==> src/rtl/format_decode_stage_if.sv <==
// format_decode_stage_if: bundle-in/decoded-out bus of format_decode_stage; master drives bundle/enable/stall, slave drives ready and decoded lanes
interface format_decode_stage_if #(
  parameter int lanes = 2,
  parameter int addressWidth = 64,
  parameter int instructionWidth = 32,
  parameter int PidSize = 20,
  parameter int TidSize = 16,
  parameter int instructionCounterWidth = 64,
  parameter int formatWidth = 4,
  parameter int statWidth = 32
);
  logic                                 enable_i;
  logic                                 stall_i;
  logic [lanes-1:0]                     instructionValid_i;
  logic [lanes*instructionWidth-1:0]    instruction_i;
  logic [addressWidth-1:0]              instructionAddress_i;
  logic [PidSize-1:0]                   instructionPid_i;
  logic [TidSize-1:0]                   instructionTid_i;
  logic [instructionCounterWidth-1:0]   instructionMajId_i;
  logic                                 ready_o;
  logic [lanes-1:0]                     valid_o;
  logic [lanes*instructionWidth-1:0]    instruction_o;
  logic [lanes*formatWidth-1:0]         format_o;
  logic [lanes*addressWidth-1:0]        address_o;
  logic [lanes*instructionCounterWidth-1:0] majId_o;
  logic [PidSize-1:0]                   pid_o;
  logic [TidSize-1:0]                   tid_o;
  logic                                 illegal_o;
  logic [2:0]                           illegalLane_o;
  logic [statWidth-1:0]                 decodedCount_o;
  modport master (
    output enable_i, stall_i, instructionValid_i, instruction_i, instructionAddress_i,
           instructionPid_i, instructionTid_i, instructionMajId_i,
    input  ready_o, valid_o, instruction_o, format_o, address_o, majId_o, pid_o, tid_o,
           illegal_o, illegalLane_o, decodedCount_o
  );
  modport slave (
    input  enable_i, stall_i, instructionValid_i, instruction_i, instructionAddress_i,
           instructionPid_i, instructionTid_i, instructionMajId_i,
    output ready_o, valid_o, instruction_o, format_o, address_o, majId_o, pid_o, tid_o,
           illegal_o, illegalLane_o, decodedCount_o
  );
endinterface

==> src/rtl/format_decode_stage.sv <==
// format_decode_stage: per-lane primary-opcode format decode with stall hold, illegal-lane kill and delivered-lane count; ports clock_i, reset_n_i (async low), bus (slave modport)
module format_decode_stage #(
  parameter int lanes = 2,
  parameter int addressWidth = 64,
  parameter int instructionWidth = 32,
  parameter int PidSize = 20,
  parameter int TidSize = 16,
  parameter int instructionCounterWidth = 64,
  parameter int opcodeSize = 6,
  parameter int formatWidth = 4,
  parameter int statWidth = 32
) (
  input logic clock_i,
  input logic reset_n_i,
  format_decode_stage_if.slave bus
);
  localparam int IW = instructionWidth;
  localparam int AW = addressWidth;
  localparam int CW = instructionCounterWidth;
  localparam int FW = formatWidth;
  logic [lanes-1:0]      valid_q, valid_d;
  logic [lanes*IW-1:0]   instr_q;
  logic [lanes*FW-1:0]   fmt_q, fmt_d;
  logic [lanes*AW-1:0]   addr_q, addr_d;
  logic [lanes*CW-1:0]   majid_q, majid_d;
  logic [PidSize-1:0]    pid_q;
  logic [TidSize-1:0]    tid_q;
  logic                  illegal_q, illegal_d;
  logic [2:0]            ill_lane_q, ill_lane_d;
  logic [statWidth-1:0]  count_q, add_d;
  logic                  run;
  logic [5:0]            op;
  logic                  ready, accept;
  function automatic logic [3:0] fmt_of(input logic [5:0] o);
    case (o) inside
      6'd18: return 4'd1;
      6'd16: return 4'd2;
      6'd19: return 4'd3;
      6'd17: return 4'd4;
      6'd2, 6'd3, 6'd7, 6'd8, [6'd10:6'd15], [6'd24:6'd29], [6'd32:6'd55]: return 4'd5;
      6'd57, 6'd58, 6'd61, 6'd62: return 4'd6;
      6'd56: return 4'd7;
      6'd31: return 4'd8;
      6'd4: return 4'd9;
      6'd20, 6'd21, 6'd23: return 4'd10;
      6'd30: return 4'd11;
      6'd59: return 4'd12;
      6'd63: return 4'd13;
      6'd60: return 4'd14;
      default: return 4'd0;
    endcase
  endfunction
  assign ready  = !(|valid_q) || !bus.stall_i;
  assign accept = bus.enable_i && ready && bus.instructionValid_i[0];
  always_comb begin
    run = 1'b1;
    op = '0;
    valid_d = '0;
    fmt_d = '0;
    addr_d = '0;
    majid_d = '0;
    illegal_d = 1'b0;
    ill_lane_d = '0;
    add_d = '0;
    for (int k = 0; k < lanes; k++) begin
      op = 6'(bus.instruction_i[k*IW + IW - opcodeSize +: opcodeSize]);
      fmt_d[k*FW +: FW] = FW'(fmt_of(op));
      addr_d[k*AW +: AW] = bus.instructionAddress_i + AW'(4 * k);
      majid_d[k*CW +: CW] = bus.instructionMajId_i + CW'(k);
      run = run & bus.instructionValid_i[k];
      valid_d[k] = run & !illegal_d;
      if (valid_d[k] && fmt_d[k*FW +: FW] == '0) begin
        illegal_d = 1'b1;
        ill_lane_d = 3'(k);
      end
      add_d = add_d + statWidth'(valid_d[k]);
    end
  end
  always_ff @(posedge clock_i or negedge reset_n_i)
    if (!reset_n_i) begin
      valid_q <= '0;
      instr_q <= '0;
      fmt_q <= '0;
      addr_q <= '0;
      majid_q <= '0;
      pid_q <= '0;
      tid_q <= '0;
      illegal_q <= 1'b0;
      ill_lane_q <= '0;
      count_q <= '0;
    end else if (accept) begin
      valid_q <= valid_d;
      instr_q <= bus.instruction_i;
      fmt_q <= fmt_d;
      addr_q <= addr_d;
      majid_q <= majid_d;
      pid_q <= bus.instructionPid_i;
      tid_q <= bus.instructionTid_i;
      illegal_q <= illegal_d;
      ill_lane_q <= ill_lane_d;
      count_q <= count_q + add_d;
    end else if (ready) begin
      valid_q <= '0;
    end
  assign bus.ready_o = ready;
  assign bus.valid_o = valid_q;
  assign bus.instruction_o = instr_q;
  assign bus.format_o = fmt_q;
  assign bus.address_o = addr_q;
  assign bus.majId_o = majid_q;
  assign bus.pid_o = pid_q;
  assign bus.tid_o = tid_q;
  assign bus.illegal_o = illegal_q;
  assign bus.illegalLane_o = ill_lane_q;
  assign bus.decodedCount_o = count_q;
endmodule

==> src/flat_wrapper.sv <==
// flat-port wrapper written by rule: the top's interface ports become plain ports
module format_decode_stage_flat 
#(
  parameter int lanes = 2,
  parameter int addressWidth = 64,
  parameter int instructionWidth = 32,
  parameter int PidSize = 20,
  parameter int TidSize = 16,
  parameter int instructionCounterWidth = 64,
  parameter int opcodeSize = 6,
  parameter int formatWidth = 4,
  parameter int statWidth = 32
)
  (clock_i, reset_n_i, bus_enable_i, bus_stall_i, bus_instructionValid_i, bus_instruction_i, bus_instructionAddress_i, bus_instructionPid_i, bus_instructionTid_i, bus_instructionMajId_i, bus_ready_o, bus_valid_o, bus_instruction_o, bus_format_o, bus_address_o, bus_majId_o, bus_pid_o, bus_tid_o, bus_illegal_o, bus_illegalLane_o, bus_decodedCount_o);
  format_decode_stage_if #(.lanes(lanes), .addressWidth(addressWidth), .instructionWidth(instructionWidth), .PidSize(PidSize), .TidSize(TidSize), .instructionCounterWidth(instructionCounterWidth), .formatWidth(formatWidth), .statWidth(statWidth)) bus_i ();
  input logic clock_i;
  input logic reset_n_i;
  input wire logic [$bits(bus_i.enable_i)-1:0] bus_enable_i;
  input wire logic [$bits(bus_i.stall_i)-1:0] bus_stall_i;
  input wire logic [$bits(bus_i.instructionValid_i)-1:0] bus_instructionValid_i;
  input wire logic [$bits(bus_i.instruction_i)-1:0] bus_instruction_i;
  input wire logic [$bits(bus_i.instructionAddress_i)-1:0] bus_instructionAddress_i;
  input wire logic [$bits(bus_i.instructionPid_i)-1:0] bus_instructionPid_i;
  input wire logic [$bits(bus_i.instructionTid_i)-1:0] bus_instructionTid_i;
  input wire logic [$bits(bus_i.instructionMajId_i)-1:0] bus_instructionMajId_i;
  output wire logic [$bits(bus_i.ready_o)-1:0] bus_ready_o;
  output wire logic [$bits(bus_i.valid_o)-1:0] bus_valid_o;
  output wire logic [$bits(bus_i.instruction_o)-1:0] bus_instruction_o;
  output wire logic [$bits(bus_i.format_o)-1:0] bus_format_o;
  output wire logic [$bits(bus_i.address_o)-1:0] bus_address_o;
  output wire logic [$bits(bus_i.majId_o)-1:0] bus_majId_o;
  output wire logic [$bits(bus_i.pid_o)-1:0] bus_pid_o;
  output wire logic [$bits(bus_i.tid_o)-1:0] bus_tid_o;
  output wire logic [$bits(bus_i.illegal_o)-1:0] bus_illegal_o;
  output wire logic [$bits(bus_i.illegalLane_o)-1:0] bus_illegalLane_o;
  output wire logic [$bits(bus_i.decodedCount_o)-1:0] bus_decodedCount_o;
  assign bus_i.enable_i = bus_enable_i;
  assign bus_i.stall_i = bus_stall_i;
  assign bus_i.instructionValid_i = bus_instructionValid_i;
  assign bus_i.instruction_i = bus_instruction_i;
  assign bus_i.instructionAddress_i = bus_instructionAddress_i;
  assign bus_i.instructionPid_i = bus_instructionPid_i;
  assign bus_i.instructionTid_i = bus_instructionTid_i;
  assign bus_i.instructionMajId_i = bus_instructionMajId_i;
  assign bus_ready_o = bus_i.ready_o;
  assign bus_valid_o = bus_i.valid_o;
  assign bus_instruction_o = bus_i.instruction_o;
  assign bus_format_o = bus_i.format_o;
  assign bus_address_o = bus_i.address_o;
  assign bus_majId_o = bus_i.majId_o;
  assign bus_pid_o = bus_i.pid_o;
  assign bus_tid_o = bus_i.tid_o;
  assign bus_illegal_o = bus_i.illegal_o;
  assign bus_illegalLane_o = bus_i.illegalLane_o;
  assign bus_decodedCount_o = bus_i.decodedCount_o;
  format_decode_stage #(.lanes(lanes), .addressWidth(addressWidth), .instructionWidth(instructionWidth), .PidSize(PidSize), .TidSize(TidSize), .instructionCounterWidth(instructionCounterWidth), .opcodeSize(opcodeSize), .formatWidth(formatWidth), .statWidth(statWidth)) u_core (.clock_i(clock_i), .reset_n_i(reset_n_i), .bus(bus_i));
endmodule
==> config.mk <==
export PLATFORM = asap7
export DESIGN_NAME = format_decode_stage_flat
export DESIGN_NICKNAME = d
export VERILOG_FILES = /design/src/rtl/format_decode_stage_if.sv /design/src/rtl/format_decode_stage.sv /design/src/flat_wrapper.sv
export SDC_FILE = /design/constraint.sdc
export NUM_CORES = 1
export LEC_CHECK = 0
export ABC_AREA = 1
export BUFFER_PORTS_ARGS = -buffer_cell BUFx4_ASAP7_75t_R
export CORE_MARGIN = 1
export CORE_UTILIZATION = 40
export CORNER = WC
export DETAILED_ROUTE_END_ITERATION = 10
export GPL_TIMING_DRIVEN = 0
export SLEW_MARGIN = 30
export SYNTH_ARGS = -nofsm -noshare
export SYNTH_HDL_FRONTEND = slang
export SYNTH_SLANG_ARGS = --single-unit
==> constraint.sdc <==
# times in ps, capacitances in fF
create_clock -name clock_i -period 1583 [get_ports clock_i]
set_clock_uncertainty 5 [all_clocks]
set_input_delay 158.3 -clock clock_i [delete_from_list [all_inputs] [get_ports clock_i]]
set_output_delay 158.3 -clock clock_i [all_outputs]
set_load 1 [all_outputs]
==> asap7_excerpts/config.mk <==
# Some lines of asap7/config.mk
# A value set with ?= is a default, which the design's own settings replace.
export DONT_USE_CELLS          = *x1p*_ASAP7* *xp*_ASAP7*
export DONT_USE_CELLS          += SDF* ICG*
export PLACE_DENSITY ?= 0.60
export MIN_ROUTING_LAYER       ?= M2
export MIN_CLK_ROUTING_LAYER   ?= M4
export MAX_ROUTING_LAYER       ?= M7
==> asap7_excerpts/tech.lef <==
# Some lines of asap7/lef/asap7_tech_1x_201209.lef
LAYER M1
  TYPE ROUTING ;
  DIRECTION VERTICAL ;
  PITCH 0.036 ;
  WIDTH 0.018 ;
END M1
LAYER M2
  TYPE ROUTING ;
  DIRECTION HORIZONTAL ;
  WIDTH 0.018 ;
  PITCH 0.045 0.036 ;
END M2
LAYER M3
  TYPE ROUTING ;
  DIRECTION VERTICAL ;
  PITCH 0.036 ;
  WIDTH 0.018 ;
END M3
LAYER M4
  TYPE ROUTING ;
  DIRECTION HORIZONTAL ;
  PITCH 0.048 ;
  WIDTH 0.024 ;
END M4
LAYER M5
  TYPE ROUTING ;
  DIRECTION VERTICAL ;
  PITCH 0.048 ;
  WIDTH 0.024 ;
END M5
LAYER M6
  TYPE ROUTING ;
  DIRECTION HORIZONTAL ;
  PITCH 0.064 ;
  WIDTH 0.032 ;
END M6
LAYER M7
  TYPE ROUTING ;
  DIRECTION VERTICAL ;
  PITCH 0.064 ;
  WIDTH 0.032 ;
  TYPE ROUTING ;
  DIRECTION VERTICAL ;
END M7
# Some lines of asap7/lef/asap7sc7p5t_28_R_1x_220121a.lef
SITE asap7sc7p5t
  CLASS CORE ;
  SIZE 0.054 BY 0.270 ;
END asap7sc7p5t
==> asap7_excerpts/setRC.tcl <==
# Some lines of asap7/setRC.tcl
# Resistance in kohm and capacitance in fF, per um of wire. Final timing uses extracted values instead.
set_layer_rc -layer M2 -resistance 4.62311E-02 -capacitance 1.84542E-01
set_layer_rc -layer M3 -resistance 3.63251E-02 -capacitance 1.53955E-01
set_layer_rc -layer M4 -resistance 2.03083E-02 -capacitance 1.89434E-01
set_layer_rc -layer M5 -resistance 1.93005E-02 -capacitance 1.71593E-01
set_layer_rc -layer M6 -resistance 1.18619E-02 -capacitance 1.76146E-01
set_layer_rc -layer M7 -resistance 1.25311E-02 -capacitance 1.47030E-01
set_wire_rc -signal -resistance 3.23151E-02 -capacitance 1.73323E-01
set_wire_rc -clock -resistance 5.13971E-02 -capacitance 1.44549E-01
==> asap7_excerpts/cells.lib <==
/* Excerpt of the cell library that the flow read, with its values unchanged. It holds, for a
   selection of cell families, the type with the most total area after synthesis of the first run.
   It also covers part of the worst setup path after layout of the first run. Delay tables are given
   for some arcs of that path, cut to the rows and columns near its slews and loads. Units and
   nominal conditions, the same in each file, are given once. Everything else is left out. */
/* asap7/lib/NLDM/asap7sc7p5t_AO_RVT_SS_nldm_211120.lib.gz */
library (asap7sc7p5t_AO_RVT_SS_nldm_211120) {
  delay_model : table_lookup;
  capacitive_load_unit (1,ff);
  leakage_power_unit : "1pW";
  time_unit : "1ps";
  voltage_unit : "1V";
  nom_temperature : 100;
  nom_voltage : 0.63;
  operating_conditions (PVT_0P63V_100C) {
    process : 1;
    temperature : 100;
    voltage : 0.63;
  }
  cell (AO21x1_ASAP7_75t_R) {
    area : 0.08748;
    leakage_power () {
      value : 1595.57;
    }
    pin (Y) {
      direction : output;
      function : "(A1 * A2) + (B)";
    }
    pin (A1) {
      direction : input;
      capacitance : 0.514506;
    }
    pin (A2) {
      direction : input;
      capacitance : 0.528252;
    }
    pin (B) {
      direction : input;
      capacitance : 0.529141;
    }
  }
}
/* asap7/lib/NLDM/asap7sc7p5t_INVBUF_RVT_SS_nldm_220122.lib.gz */
library (asap7sc7p5t_INVBUF_RVT_SS_nldm_211120) {
  lu_table_template (delay_template_7x7_x1) {
    variable_1 : input_net_transition;
    variable_2 : total_output_net_capacitance;
  }
  cell (BUFx2_ASAP7_75t_R) {
    area : 0.0729;
    pin (Y) {
      direction : output;
      function : "A";
      timing () {
        related_pin : "A";
        timing_sense : positive_unate;
        timing_type : combinational;
        cell_rise (delay_template_7x7_x1) {
          index_1 ("40, 80, 160");
          index_2 ("5.76, 11.52, 23.04");
          values ( \
            "51.6744, 70.2806, 107.291", \
            "62.1418, 80.8792, 117.768", \
            "76.5867, 95.437, 132.318" \
          );
        }
      }
    }
    pin (A) {
      direction : input;
      capacitance : 0.5065;
    }
  }
  cell (INVx1_ASAP7_75t_R) {
    area : 0.04374;
    pin (Y) {
      direction : output;
      function : "!A";
      timing () {
        related_pin : "A";
        timing_sense : negative_unate;
        timing_type : combinational;
        cell_rise (delay_template_7x7_x1) {
          index_1 ("20, 40");
          index_2 ("0.72, 1.44, 2.88, 5.76, 11.52");
          values ( \
            "15.21, 20.0288, 29.3156, 47.7034, 84.4857", \
            "20.1677, 26.8262, 36.9058, 55.3468, 92.0173" \
          );
        }
      }
    }
    pin (A) {
      direction : input;
      capacitance : 0.578766;
    }
  }
}
/* asap7/lib/NLDM/asap7sc7p5t_OA_RVT_SS_nldm_211120.lib.gz */
library (asap7sc7p5t_OA_RVT_SS_nldm_211120) {
  lu_table_template (delay_template_7x7_x1) {
    variable_1 : input_net_transition;
    variable_2 : total_output_net_capacitance;
  }
  cell (OA21x2_ASAP7_75t_R) {
    area : 0.10206;
    pin (Y) {
      direction : output;
      function : "(A1 * B) + (A2 * B)";
      timing () {
        related_pin : "A2";
        timing_sense : positive_unate;
        timing_type : combinational;
        cell_rise (delay_template_7x7_x1) {
          index_1 ("40, 80, 160");
          index_2 ("2.88, 5.76, 11.52");
          values ( \
            "46.4653, 56.5357, 75.4078", \
            "56.3339, 66.6191, 85.5884", \
            "69.9439, 80.5234, 99.415" \
          );
        }
      }
    }
    pin (A1) {
      direction : input;
      capacitance : 0.513005;
    }
    pin (A2) {
      direction : input;
      capacitance : 0.542924;
    }
    pin (B) {
      direction : input;
      capacitance : 0.531608;
    }
  }
}
/* asap7/lib/NLDM/asap7sc7p5t_SEQ_RVT_SS_nldm_220123.lib */
library (asap7sc7p5t_SEQ_RVT_SS_nldm_220123) {
  lu_table_template (delay_template_7x7) {
    variable_1 : input_net_transition;
    variable_2 : total_output_net_capacitance;
  }
  cell (DFFASRHQNx1_ASAP7_75t_R) {
    area : 0.37908;
    leakage_power () {
      value : 4004.39;
    }
    pin (QN) {
      direction : output;
      function : "IQN";
      timing () {
        related_pin : "CLK";
        timing_sense : non_unate;
        timing_type : rising_edge;
        cell_fall (delay_template_7x7) {
          index_1 ("20, 40, 80");
          index_2 ("0.72, 1.44, 2.88");
          values ( \
            "85.879, 95.2297, 109.433", \
            "92.7843, 102.134, 116.347", \
            "103.8, 113.186, 127.4" \
          );
        }
      }
    }
    pin (CLK) {
      direction : input;
      capacitance : 0.433982;
    }
    pin (D) {
      direction : input;
      capacitance : 0.527811;
    }
    pin (RESETN) {
      direction : input;
      capacitance : 0.704025;
    }
    pin (SETN) {
      direction : input;
      capacitance : 1.02641;
    }
    ff (IQN,IQNN) {
      clear : "!SETN";
      clocked_on : "CLK";
      next_state : "!D";
      preset : "!RESETN";
    }
  }
}
/* asap7/lib/NLDM/asap7sc7p5t_SIMPLE_RVT_SS_nldm_211120.lib.gz */
library (asap7sc7p5t_SIMPLE_RVT_SS_nldm_211120) {
  lu_table_template (delay_template_7x7_x1) {
    variable_1 : input_net_transition;
    variable_2 : total_output_net_capacitance;
  }
  cell (NOR2x1_ASAP7_75t_R) {
    area : 0.08748;
    leakage_power () {
      value : 1352.53;
    }
    pin (Y) {
      direction : output;
      function : "(!A * !B)";
      timing () {
        related_pin : "B";
        timing_sense : negative_unate;
        timing_type : combinational;
        cell_fall (delay_template_7x7_x1) {
          index_1 ("20, 40");
          index_2 ("0.72, 1.44, 2.88");
          values ( \
            "15.4593, 19.281, 26.4083", \
            "20.5977, 25.8017, 33.9297" \
          );
        }
      }
    }
    pin (A) {
      direction : input;
      capacitance : 0.940205;
    }
    pin (B) {
      direction : input;
      capacitance : 0.955654;
    }
  }
}
-- The excerpt's cells in the synthesized netlist of the first run
- cells by type (library cell ; number ; area of all instances (µm²)):
    DFFASRHQNx1 ; 398 ; 150.874
    AO21x1 ; 346 ; 30.268
    NOR2x1 ; 333 ; 29.131
    INVx1 ; 504 ; 22.045
    BUFx2 ; 90 ; 6.561
    OA21x2 ; 34 ; 3.470
    other types (37) ; 689 ; 76.385
    all cells ; 2394 ; 318.733

-- Cell delays on the worst setup path of the routed design of the first run
Extracted parasitics: loads include the wires, and delays are computed at the effective capacitance, not at the whole load.
- path type: register -> register
- clock arrival at the launching flip-flop: 142.3 ps
- arcs (library cell ; timing arc ; edge in and out ; input wire delay (ps) ; slew at the input (ps) ; fanout ; output load (fF) ; arc delay (ps) ; arrival at the output (ps)):
    DFFASRHQNx1 ; CLK to QN ; rise to fall ; 0.0 ; 23.7 ; 1 ; 0.60 ; 85.6 ; 227.9
    INVx1 ; A to Y ; fall to rise ; 0.0 ; 32.7 ; 3 ; 2.35 ; 30.4 ; 258.4
    OA21x2 ; A2 to Y ; rise to rise ; 0.2 ; 41.7 ; 3 ; 3.02 ; 47.3 ; 305.9
    NOR2x1 ; B to Y ; rise to fall ; 0.2 ; 30.2 ; 2 ; 1.18 ; 21.0 ; 327.1
    INVx1 ; A to Y ; fall to rise ; 0.1 ; 24.3 ; 8 ; 10.00 ; 74.4 ; 401.6
    BUFx2 ; A to Y ; rise to rise ; 3.7 ; 154.8 ; 10 ; 8.66 ; 84.6 ; 489.9
    BUFx2 ; A to Y ; rise to rise ; 0.5 ; 71.9 ; 10 ; 10.71 ; 75.3 ; 565.7
    BUFx2 ; A to Y ; rise to rise ; 0.5 ; 85.5 ; 10 ; 16.36 ; 95.6 ; 661.8
    NAND2x1 ; B to Y ; rise to fall ; 3.6 ; 129.2 ; 1 ; 1.33 ; 33.4 ; 698.8
    OAI21x1 ; B to Y ; fall to rise ; 0.2 ; 40.8 ; 1 ; 0.76 ; 17.7 ; 716.7
- arrival time: 716.7 ps
- data required time: 1675.2 ps
- setup slack: 958.5 ps

==> results.py, run 1 <==
metrics = {
    "worst_hold_path": {
        "hold_class": "in -> async",
    },
    "clock_tree": {
        "insertion_delay_ps": 142,
        "path_clk_slew_ps": 24,
        "numCtsBuffers": 25,
        "cts.htree.levels": 1,
        "cts_tree": "done",
        "cts_setup_buffers": 0,
        "cts_root_buf": "BUFx8",
        "clockBufferDepth": 3,
        "cts_sinks": 398,
        "cts_resized": 0,
        "hold_buffers": 0,
    },
    "synthesis": {
        "syn_inst": 2394,
        "netlist_area_sq_um": 319,
        "yosysUniqueCellTypes": 43,
        "synth_seq_cells": 398,
        "syn_area_per_cell_sq_um": 0.133,
        "yosysWarnings": 1,
        "ys_seq_area_frac": 0.473,
    },
    "global_route": {
        "grt_pass1_wl_microns": 14600,
        "grt_max_degree": 70,
        "grt_util_all_layers": 0.128,
        "grt_pass1_vias": 23300,
        "grt.overflow.total": 0,
    },
    "power_and_ir_drop": {
        "leakagePower_nw": 4270,
        "powerDensity_nw_per_um2": 1690,
        "irDropWorstVdd_v": 0.000749,
    },
    "route": {
        "drtIter0Drc": 465,
        "wl_microns": 9980,
        "dr.pass1.iters": 6,
        "drc_errors": 0,
        "drtAntennaViolNets": 0,
        "dr_total_vias": 25400,
        "via_per_inst": 6.80,
        "post_drt_wl_per_cell_microns": 2.67,
    },
    "floorplanning": {
        "core_area_sq_um": 792,
        "die_w_microns": 30.2,
        "dieHeight_microns": 30.2,
        "pin_count": 637,
        "rows": 104,
        "start_util": 0.403,
        "die_area_sq_um": 914,
    },
    "critical_path": {
        "cp.depth": 9,
        "cp-startpoint": "u_core.bus.valid_o[0]",
        "crit_path_max_incr_delay_ps": 96,
        "r2r_cells": 9,
        "rr_startpoint": "u_core.bus.valid_o[0]",
        "cp_data_arrival_time_ps": 717,
        "slowest_stage": "BUFx2",
        "endpoint_kind": "flip-flop",
        "path_class": "reg -> reg",
        "critPathTopFamily": "buffers and inverters",
        "rrSetupSlack_ps": 959,
        "worst-path-max-fanout": 10,
        "critPathMostFrequentCell": "BUFx2",
        "cp_data_required_time_ps": 1675,
        "start_kind": "flip-flop",
        "crit_end": "u_core.bus.majId_o[118]",
        "path_cells": "INVx1, OA21x2, NOR2x1, INVx1, BUFx2, BUFx2, BUFx2, NAND2x1, OAI21x1",
        "r2r-end": "u_core.bus.majId_o[118]",
        "cp_num_buf_inv": 5,
    },
    "layout": {
        "syn2layout_area_growth_pct": 32.1,
        "nets": 3687,
        "fill_cells": 4352,
        "drive_gt1_frac": 0.300,
        "n_antenna_cell": 0,
    },
    "timing": {
        "setup_viol": 0,
        "worstMarginPinSlew_ps": 161,
        "min_period_ps": 624,
        "finalCritPeriodShare": 0.394,
        "fmax_mhz": 1600,
        "slew_violations": 0,
        "fin_setup_tns_ps": 0,
        "relSlewSlack": 0.495,
        "setup_ws_ps": 959,
        "rsz0062_at_grt": "false",
        "hold_viol": 0,
    },
    "placement": {
        "post-dp-hpwl_microns": 8050,
        "gp_congestion": 0.612,
        "post-place-ws_ps": 847,
        "port_buffers": 628,
    },
    "run": {
        "drv_cap": 0,
    },
    "outcome": {
        "outcome": "completed",
    },
}
-- cell families after synthesis --
family	Yosys count	share of synthesized area
AO/OA/AOI/OAI	476	0.143
XOR/XNOR	93	0.0469
buffers and inverters	603	0.0920
flip-flops	398	0.473
AND/OR/NAND/NOR	822	0.245
other	2	0.000274
-- sequential cells by signal (all words and copies together), names as in the netlist, 2 cells and up --
signal,flops
u_core.bus.address_o,126
u_core.bus.format_o,8
u_core.bus.valid_o,2
u_core.bus.pid_o,20
u_core.bus.instruction_o,64
u_core.bus.majId_o,128
u_core.bus.tid_o,16
u_core.bus.decodedCount_o,32
-- worst min-delay path by stage --
| stage | endpoint | slack (ps) | depth (start not counted) |
|---|---|---|---|
| floorplan | u_core.bus.majId_o[72] | 74 | 1 |
| finish | u_core.bus.majId_o[1] | 16 | 1 |
| global placement | u_core.bus.majId_o[68] | 77 | 1 |
| CTS | u_core.bus.majId_o[8] | 8 | 1 |
| global route | u_core.bus.majId_o[1] | 9 | 1 |
| detailed placement | u_core.bus.address_o[70] | 77 | 1 |
-- layout by cell type (no fill, tap or decap), drive strengths merged --
master | synthesis | final
DFFASRHQN | 398 | 398
TIEHI | 1 | 398
NOR3 | 24 | 24
AND2 | 116 | 116
XOR2 | 74 | 74
CKINVDC | 0 | 2
AOI21 | 22 | 22
NOR2 | 339 | 339
OA211 | 2 | 2
AO22 | 2 | 2
OAI21 | 56 | 56
OA21 | 34 | 34
AOI211 | 3 | 3
INV | 511 | 520
AOI22 | 3 | 3
OR4 | 4 | 4
AO31 | 1 | 1
AND5 | 16 | 16
NAND2 | 112 | 112
NAND3 | 28 | 28
XNOR2 | 19 | 19
AND4 | 38 | 38
OR2 | 2 | 2
AO21 | 347 | 347
AO32 | 2 | 2
OR5 | 3 | 3
OAI22 | 4 | 4
OR3 | 26 | 26
BUF | 92 | 760
AND3 | 114 | 114
TIELO | 1 | 2
-- routing by layer --
layer | wire, microns | track usage
M4 | 1220 | 0.0518
M3 | 4630 | 0.251
M5 | 479 | 0.0368
M6 | 0 | 0
M2 | 3650 | 0.292
M7 | 0 | 0
-- synth_stat cells, drive strengths merged --
cell type  count  share of area
AO32           2        0.00073
OR5            3         0.0011
OAI22          4         0.0018
OA211          2        0.00073
DFFASRHQN    398           0.47
NAND2        112          0.031
AO21         347          0.095
NOR3          24          0.012
AND2         116          0.032
TIELO          1        0.00014
AND3         114          0.032
AO22           2        0.00082
AOI211         3         0.0016
OR4            4         0.0013
AOI22          3         0.0014
OA21          34          0.011
AND4          38          0.012
BUF           92          0.021
AND5          16         0.0059
NOR2         339          0.094
XOR2          74          0.037
XNOR2         19         0.0096
AOI21         22         0.0081
INV          511          0.070
OAI21         56          0.020
OR2            2        0.00055
NAND3         28          0.015
OR3           26         0.0071
AO31           1        0.00073
TIEHI          1        0.00014
-- stage by stage --
step,instance area (sq um),hold slack [ps],cells,util,total power [mW]
2_1_floorplan,336,74.0,2792,-,0.406
3_3_place_gp,408,77.4,3681,0.515,0.530
3_5_place_dp,411,77.4,3687,0.519,0.531
4_1_cts,421,7.61,3732,0.532,0.716
5_1_grt,421,9.27,3732,0.532,0.736
6_report,421,15.7,3732,0.532,0.711
-- layout make-up --
type                            count  area, sq um  area share
Tap cell                          261         7.61      0.0181
Timing Repair Buffer              634         66.8       0.159
Clock inverter                     11         1.49     0.00353
Sequential cell                   398          151       0.358
Buffer                             92         6.85      0.0163
Multi-Input combinational cell   1391          138       0.329
Clock buffer                       34         9.00      0.0214
Tie cell                          400         17.5      0.0415
Inverter                          511         22.5      0.0534
-- where the power goes --
| group | switching (mW) | leakage, nW | internal [mW] |
|---|---|---|---|
| clock network | 0.0876 | 211 | 0.0968 |
| registers | 0.0291 | 942 | 0.249 |
| logic | 0.111 | 3120 | 0.134 |
| total | 0.227 | 4270 | 0.480 |
Power figures use the tool's default switching activity.
==> run 2: changes to the inputs <==
Settings changed: ABC_AREA 1 to 0.
Clock period 1583 ps to 620 ps, I/O delays scaled along.
==> run 2 against run 1 <==
- via count is 1.5% lower
- clock power is 150% higher
- utilization is 5.5 points higher
- maximum frequency is 7.6% higher
- setup slack worse by 920 ps
- sequential cell count stayed put
- final cell count is 4.2% higher
- largest power group unchanged
- first-iteration DRC count is 6.2% lower
- synthesized area is 6.4% lower
==> results.py, run 2 <==
metrics = {
    "layout": {
        "final_common_cell": "BUFx4",
        "syn2layout_area_growth_pct": 44.9,
        "n_antenna_cell": 0,
        "final_cell_mix": "625 x BUFx4, 557 x BUFx2, 413 x INVx1, 398 x DFFASRHQNx1, 398 x TIEHIx1",
        "drive_gt1_frac": 0.485,
        "nets": 3857,
        "largest_reg_flops": 128,
    },
    "clock_tree": {
        "path_clk_slew_ps": 24,
        "numCtsBuffers": 25,
        "cts_resized": 0,
        "clockBufferDepth": 3,
        "cts_setup_buffers": 0,
        "hold_buffers": 450,
        "insertion_delay_ps": 138,
        "cts_sinks": 398,
        "cts_tree": "done",
        "cts_root_buf": "BUFx8",
        "cts.htree.levels": 1,
    },
    "timing": {
        "worstMarginPinSlew_ps": 182,
        "hold_viol": 0,
        "finalCritPeriodShare": 0.936,
        "slew_violations": 0,
        "hold_ws_ps": 6.27,
        "relSlewSlack": 0.433,
        "fmax_mhz": 1720,
        "setup_viol": 0,
        "rsz0062_at_grt": "false",
        "min_period_ps": 580,
    },
    "global_route": {
        "grt_max_degree": 72,
        "grt_pass1_vias": 23700,
        "grt_pass1_wl_microns": 13600,
        "grt.overflow.total": 0,
        "grt_util_all_layers": 0.124,
    },
    "worst_hold_path": {
        "min-delay-start": "bus_instructionMajId_i[0]",
        "hold_class": "in -> reg",
        "hold_path_end": "u_core.bus.majId_o[64]",
        "min_path_cells": 4,
    },
    "synthesis": {
        "netlist_area_sq_um": 298,
        "yosysWarnings": 1,
        "syn_inst": 2114,
        "ys_seq_area_frac": 0.506,
        "synth_top_area_share": 0.506,
        "synth_seq_cells": 398,
        "yosysTopAreaCell": "DFFASRHQNx1",
        "async_reset_ff_frac": 1.00,
        "syn_area_per_cell_sq_um": 0.141,
        "synthFlopType": "DFFASRHQNx1",
        "yosysUniqueCellTypes": 37,
        "synth_area_leaders": "DFFASRHQNx1 51%, AND2x2 7.6%, AO21x1 7.5%",
        "synth_common_cells": "413 x INVx1, 398 x DFFASRHQNx1, 258 x AND2x2, 255 x AO21x1, 135 x NAND2x1",
        "yosysMostFrequentCell": "INVx1",
    },
    "critical_path": {
        "endpoint_kind": "flip-flop",
        "rrSetupSlack_ps": 40,
        "cp_data_required_time_ps": 720,
        "start_kind": "flip-flop",
        "rr_startpoint": "u_core.bus.valid_o[0]",
        "r2r-end": "u_core.bus.decodedCount_o[20]",
        "cp_data_arrival_time_ps": 681,
        "path_class": "reg -> reg",
        "r2r_cells": 8,
        "worst-path-max-fanout": 10,
    },
    "route": {
        "wl_microns": 9110,
        "dr_total_vias": 25000,
        "drtIter0Drc": 436,
        "drc_errors": 0,
        "wl_m3_microns": 4320,
        "drtAntennaViolNets": 0,
        "via_per_inst": 6.42,
        "m2Wirelength_microns": 3250,
        "post_drt_wl_per_cell_microns": 2.34,
        "dr.pass1.iters": 6,
        "dr_wl_m4_microns": 1060,
    },
    "outcome": {
        "outcome": "completed",
    },
    "placement": {
        "gp_congestion": 0.584,
        "post-dp-hpwl_microns": 6950,
        "port_buffers": 626,
    },
    "floorplanning": {
        "pin_count": 637,
        "rows": 100,
        "start_util": 0.405,
        "die_area_sq_um": 859,
        "core_area_sq_um": 736,
        "dieHeight_microns": 29.3,
        "die_w_microns": 29.3,
    },
    "run": {
        "drv_cap": 0,
    },
    "power_and_ir_drop": {
        "irDropWorstVdd_v": 0.00413,
        "leakagePower_nw": 4550,
        "powerDensity_nw_per_um2": 4110,
        "p_total_mw": 1.78,
    },
}
[run 2: cell types whose count changed after synthesis, moves of 23 or more]
cell,change
AND2x2,+145
AND3x1,-38
AO21x1,-91
INVx1,-91
NAND2x1,+27
NAND3x1,-26
NOR2x1,-313
NOR3x1,-23
OA21x2,+99
OAI21x1,-37
[run 2: per-layer routing]
| metal | GRT usage | vias up | part of all wire |
|---|---|---|---|
| M1 | - | 9233 | - |
| M2 | 0.278 | 13700 | 0.36 |
| M3 | 0.250 | 1680 | 0.47 |
| M4 | 0.0488 | 393 | 0.12 |
| M5 | 0.0351 | 0 | 0.052 |
| M6 | 0 | 0 | 0 |
| M7 | 0 | - | 0 |
[run 2: report_power, final]
group	internal, mW	leakage [nW]	total [mW]	switching, mW
Sequential	0.629	959	0.675	0.0449
Combinational	0.379	3390	0.644	0.261
Clock	0.244	203	0.459	0.214
Total	1.25	4550	1.78	0.520
[run 2: area by class of cell]
type                    count  area (sq um)
plain buffers             108          8.00
clock buffers              35          9.11
clock inverters             7         0.583
fillers                  3965           304
inverters                 413          18.1
multi-input cells        1193           121
flip-flops and latches    398           151
well taps                 251          7.32
tie cells                 400          17.5
repair buffers           1084          99.6
[run 2: stage by stage]
| stage | util | area [sq um] | cells | setup TNS (ps) | setup WS [ps] |
|---|---|---|---|---|---|
| after floorplan | - | 316 | 2512 | 0 | 75.3 |
| after global placement | 0.525 | 387 | 3389 | -49447 | -184 |
| after detailed placement | 0.529 | 390 | 3395 | -33.6 | -7.33 |
| after CTS | 0.587 | 432 | 3887 | 0 | 41.4 |
| after global routing | 0.587 | 432 | 3889 | 0 | 24.4 |
| final | 0.587 | 432 | 3889 | 0 | 39.8 |
[run 2: worst max-delay path, stage by stage, from the launching register on]
cell and delay [ps]:
DFFASRHQNx1 95, NAND2x1 25, AO21x1 67, OR3x1 67, OR4x1 61, AO21x1 65
BUFx3 61, OR3x1 53, XNOR2x2 45
[run 2: worst max-delay path by stage]
stage	depth (start not counted)	to	from	slack, ps
after CTS	8	u_core.bus.decodedCount_o[20]	u_core.bus.valid_o[0]	41
final	8	u_core.bus.decodedCount_o[20]	u_core.bus.valid_o[0]	40
after global placement	1	u_core.bus.instruction_o[40]	reset_n_i	-184
after global routing	8	u_core.bus.decodedCount_o[13]	u_core.bus.valid_o[0]	24
after detailed placement	9	u_core.bus.majId_o[111]	bus_instructionMajId_i[2]	-7
after floorplan	8	u_core.bus.address_o[122]	bus_instructionAddress_i[23]	75
[run 2: cell families after synthesis]
kind of cell | share of synthesized area
flip-flops | 0.506
AO/OA/AOI/OAI | 0.144
XOR/XNOR | 0.0705
buffers and inverters | 0.0874
other | 0.000293
AND/OR/NAND/NOR | 0.192
==> run 3: changes to the inputs <==
Settings changed: CORE_ASPECT_RATIO set to 0.6.
==> run 3 against run 2 <==
- sequential share of layout area is 0.13 points higher
- die area is 0.42% higher
- clock power down 3%
- sequential power about the same
- register-to-register slack lost 7 ps
==> results.py, run 3 (synthesis results as in run 2) <==
metrics = {
    "route": {
        "dr_total_vias": 25800,
        "dr.pass1.iters": 4,
        "post_drt_wl_per_cell_microns": 2.43,
        "wl_microns": 9330,
        "drtIter0Drc": 529,
        "drc_errors": 0,
        "via_per_inst": 6.72,
        "drtAntennaViolNets": 0,
    },
    "global_route": {
        "grt_pass1_vias": 24000,
        "grt.overflow.total": 0,
        "grt_util_all_layers": 0.127,
        "grt_max_degree": 66,
        "grt_pass1_wl_microns": 13800,
    },
    "worst_hold_path": {
        "hold_class": "in -> reg",
        "min_path_cells": 4,
    },
    "power_and_ir_drop": {
        "p_clk_frac": 0.252,
        "powerDensity_nw_per_um2": 4100,
        "p_int_mw": 1.24,
        "irDropWorstVdd_v": 0.00236,
        "p_sw_uw": 523,
        "pwr-share-comb": 0.366,
        "switching_share": 0.296,
        "leakagePower_nw": 4550,
        "pwr-share-seq": 0.382,
    },
    "timing": {
        "worstMarginPinSlew_ps": 151,
        "min_period_ps": 587,
        "rsz0062_at_grt": "false",
        "slew_violations": 0,
        "relSlewSlack": 0.529,
        "setup_viol": 0,
        "hold_viol": 0,
        "fmax_mhz": 1700,
        "fin_setup_tns_ps": 0,
        "setup_ws_ps": 33.2,
        "finalCritPeriodShare": 0.946,
    },
    "layout": {
        "drive_gt1_frac": 0.485,
        "syn2layout_area_growth_pct": 44.4,
        "fill_cells": 3967,
        "largest_reg_flops": 128,
        "nets": 3855,
        "finalInstanceArea_sq_um": 431,
        "final_common_cell": "BUFx4",
        "multi_input_area_sq_um": 121,
        "final_cell_mix": "625 x BUFx4, 557 x BUFx2, 413 x INVx1, 398 x DFFASRHQNx1, 398 x TIEHIx1",
        "seq_area_sq_um": 151,
        "n_antenna_cell": 0,
        "finish.utilization": 0.581,
    },
    "floorplanning": {
        "core_area_sq_um": 741,
        "dieHeight_microns": 23.2,
        "rows": 78,
        "die_area_sq_um": 862,
        "start_util": 0.402,
        "pin_count": 637,
        "die_w_microns": 37.3,
    },
    "critical_path": {
        "path_class": "reg -> reg",
        "cp_data_required_time_ps": 721,
        "worst-path-max-fanout": 10,
        "start_kind": "flip-flop",
        "r2r_cells": 8,
        "endpoint_kind": "flip-flop",
        "cp_data_arrival_time_ps": 688,
    },
    "clock_tree": {
        "cts_setup_buffers": 0,
        "cts.htree.levels": 1,
        "cts_tree": "done",
        "cts_sinks": 398,
        "numCtsBuffers": 23,
        "path_clk_slew_ps": 27,
        "insertion_delay_ps": 136,
        "cts_root_buf": "BUFx8",
        "clockBufferDepth": 3,
    },
    "placement": {
        "placed_cell_area_sq_um": 388,
        "post-place-ws_ps": -14.0,
        "gp_congestion": 0.589,
        "post-dp-hpwl_microns": 7160,
        "port_buffers": 626,
    },
    "outcome": {
        "outcome": "completed",
    },
    "run": {
        "drv_cap": 0,
    },
}
## run 3: cell types whose count changed in the layout (fill, tap and decap cells not counted), sizes merged
cell,previous run,this run
INV,420,418
BUF,1227,1226
CKINVDC,0,1
## run 3: cell type report
type / instances / share of cell area
Timing Repair Buffer: 1084 / 0.232
Inverter: 413 / 0.0419
Clock buffer: 34 / 0.0200
Tie cell: 400 / 0.0406
Tap cell: 196 / 0.0133
Sequential cell: 398 / 0.350
Clock inverter: 6 / 0.00179
Multi-Input combinational cell: 1193 / 0.281
Buffer: 108 / 0.0186
## run 3: path summary, 6_finish.rpt
check / end / startpoint / slack, ps
min: u_core.bus.format_o[7] / bus_instruction_i[62] / 6
min reg2reg: u_core.bus.format_o[4] / u_core.bus.format_o[4] / 79
max reg2reg: u_core.bus.decodedCount_o[13] / u_core.bus.valid_o[0] / 33
max: u_core.bus.decodedCount_o[13] / u_core.bus.valid_o[0] / 33
max in group asynchronous: u_core.bus.majId_o[37] / reset_n_i / 242
min in group asynchronous: u_core.bus.address_o[68] / reset_n_i / 16
## run 3: power groups by stage
stage / logic (mW) / registers (mW) / clock network (mW)
2_1_floorplan: 0.318 / 0.679 / 0
6_report: 0.646 / 0.675 / 0.446
3_5_place_dp: 0.606 / 0.685 / 0
3_3_place_gp: 0.599 / 0.689 / 0
5_1_grt: 0.677 / 0.680 / 0.468
4_1_cts: 0.648 / 0.675 / 0.450
## run 3: per-stage QoR
| stage | power [mW] | cells | hold WS, ps |
|---|---|---|---|
| finish | 1.77 | 3832 | 6.27 |
| global route | 1.83 | 3832 | 0.0654 |
| CTS | 1.77 | 3832 | 0.180 |
| detailed placement | 1.29 | 3341 | 68.1 |
| global placement | 1.29 | 3334 | 79.4 |
| floorplan | 0.996 | 2512 | 28.8 |
## run 3: repair_timing
action / 4_1_cts / 5_1_grt
hold buffers: 451 / 0
hold endpoints to repair: 547 / 0
endpoints found under the setup margin: 0 / 0
## run 3: routing by layer
| metal | wire, microns | vias up | track usage | part of all wire |
|---|---|---|---|---|
| M7 | 0 | - | 0 | 0 |
| M6 | 12 | 2 | 0.00156 | 0.0013 |
| M5 | 535 | 10 | 0.0358 | 0.057 |
| M4 | 1070 | 512 | 0.0471 | 0.12 |
| M3 | 4200 | 1930 | 0.243 | 0.45 |
| M2 | 3500 | 14100 | 0.301 | 0.38 |
| M1 | - | 9232 | - | - |
## run 3: critical path, cell delays in order (launching register included)
cell and delay [ps]:
DFFASRHQNx1 93, NAND2x1 24, AO21x1 67, OR3x1 71
OR4x1 62, AO21x1 67, BUFx3 60, OR3x1 55
XNOR2x2 47
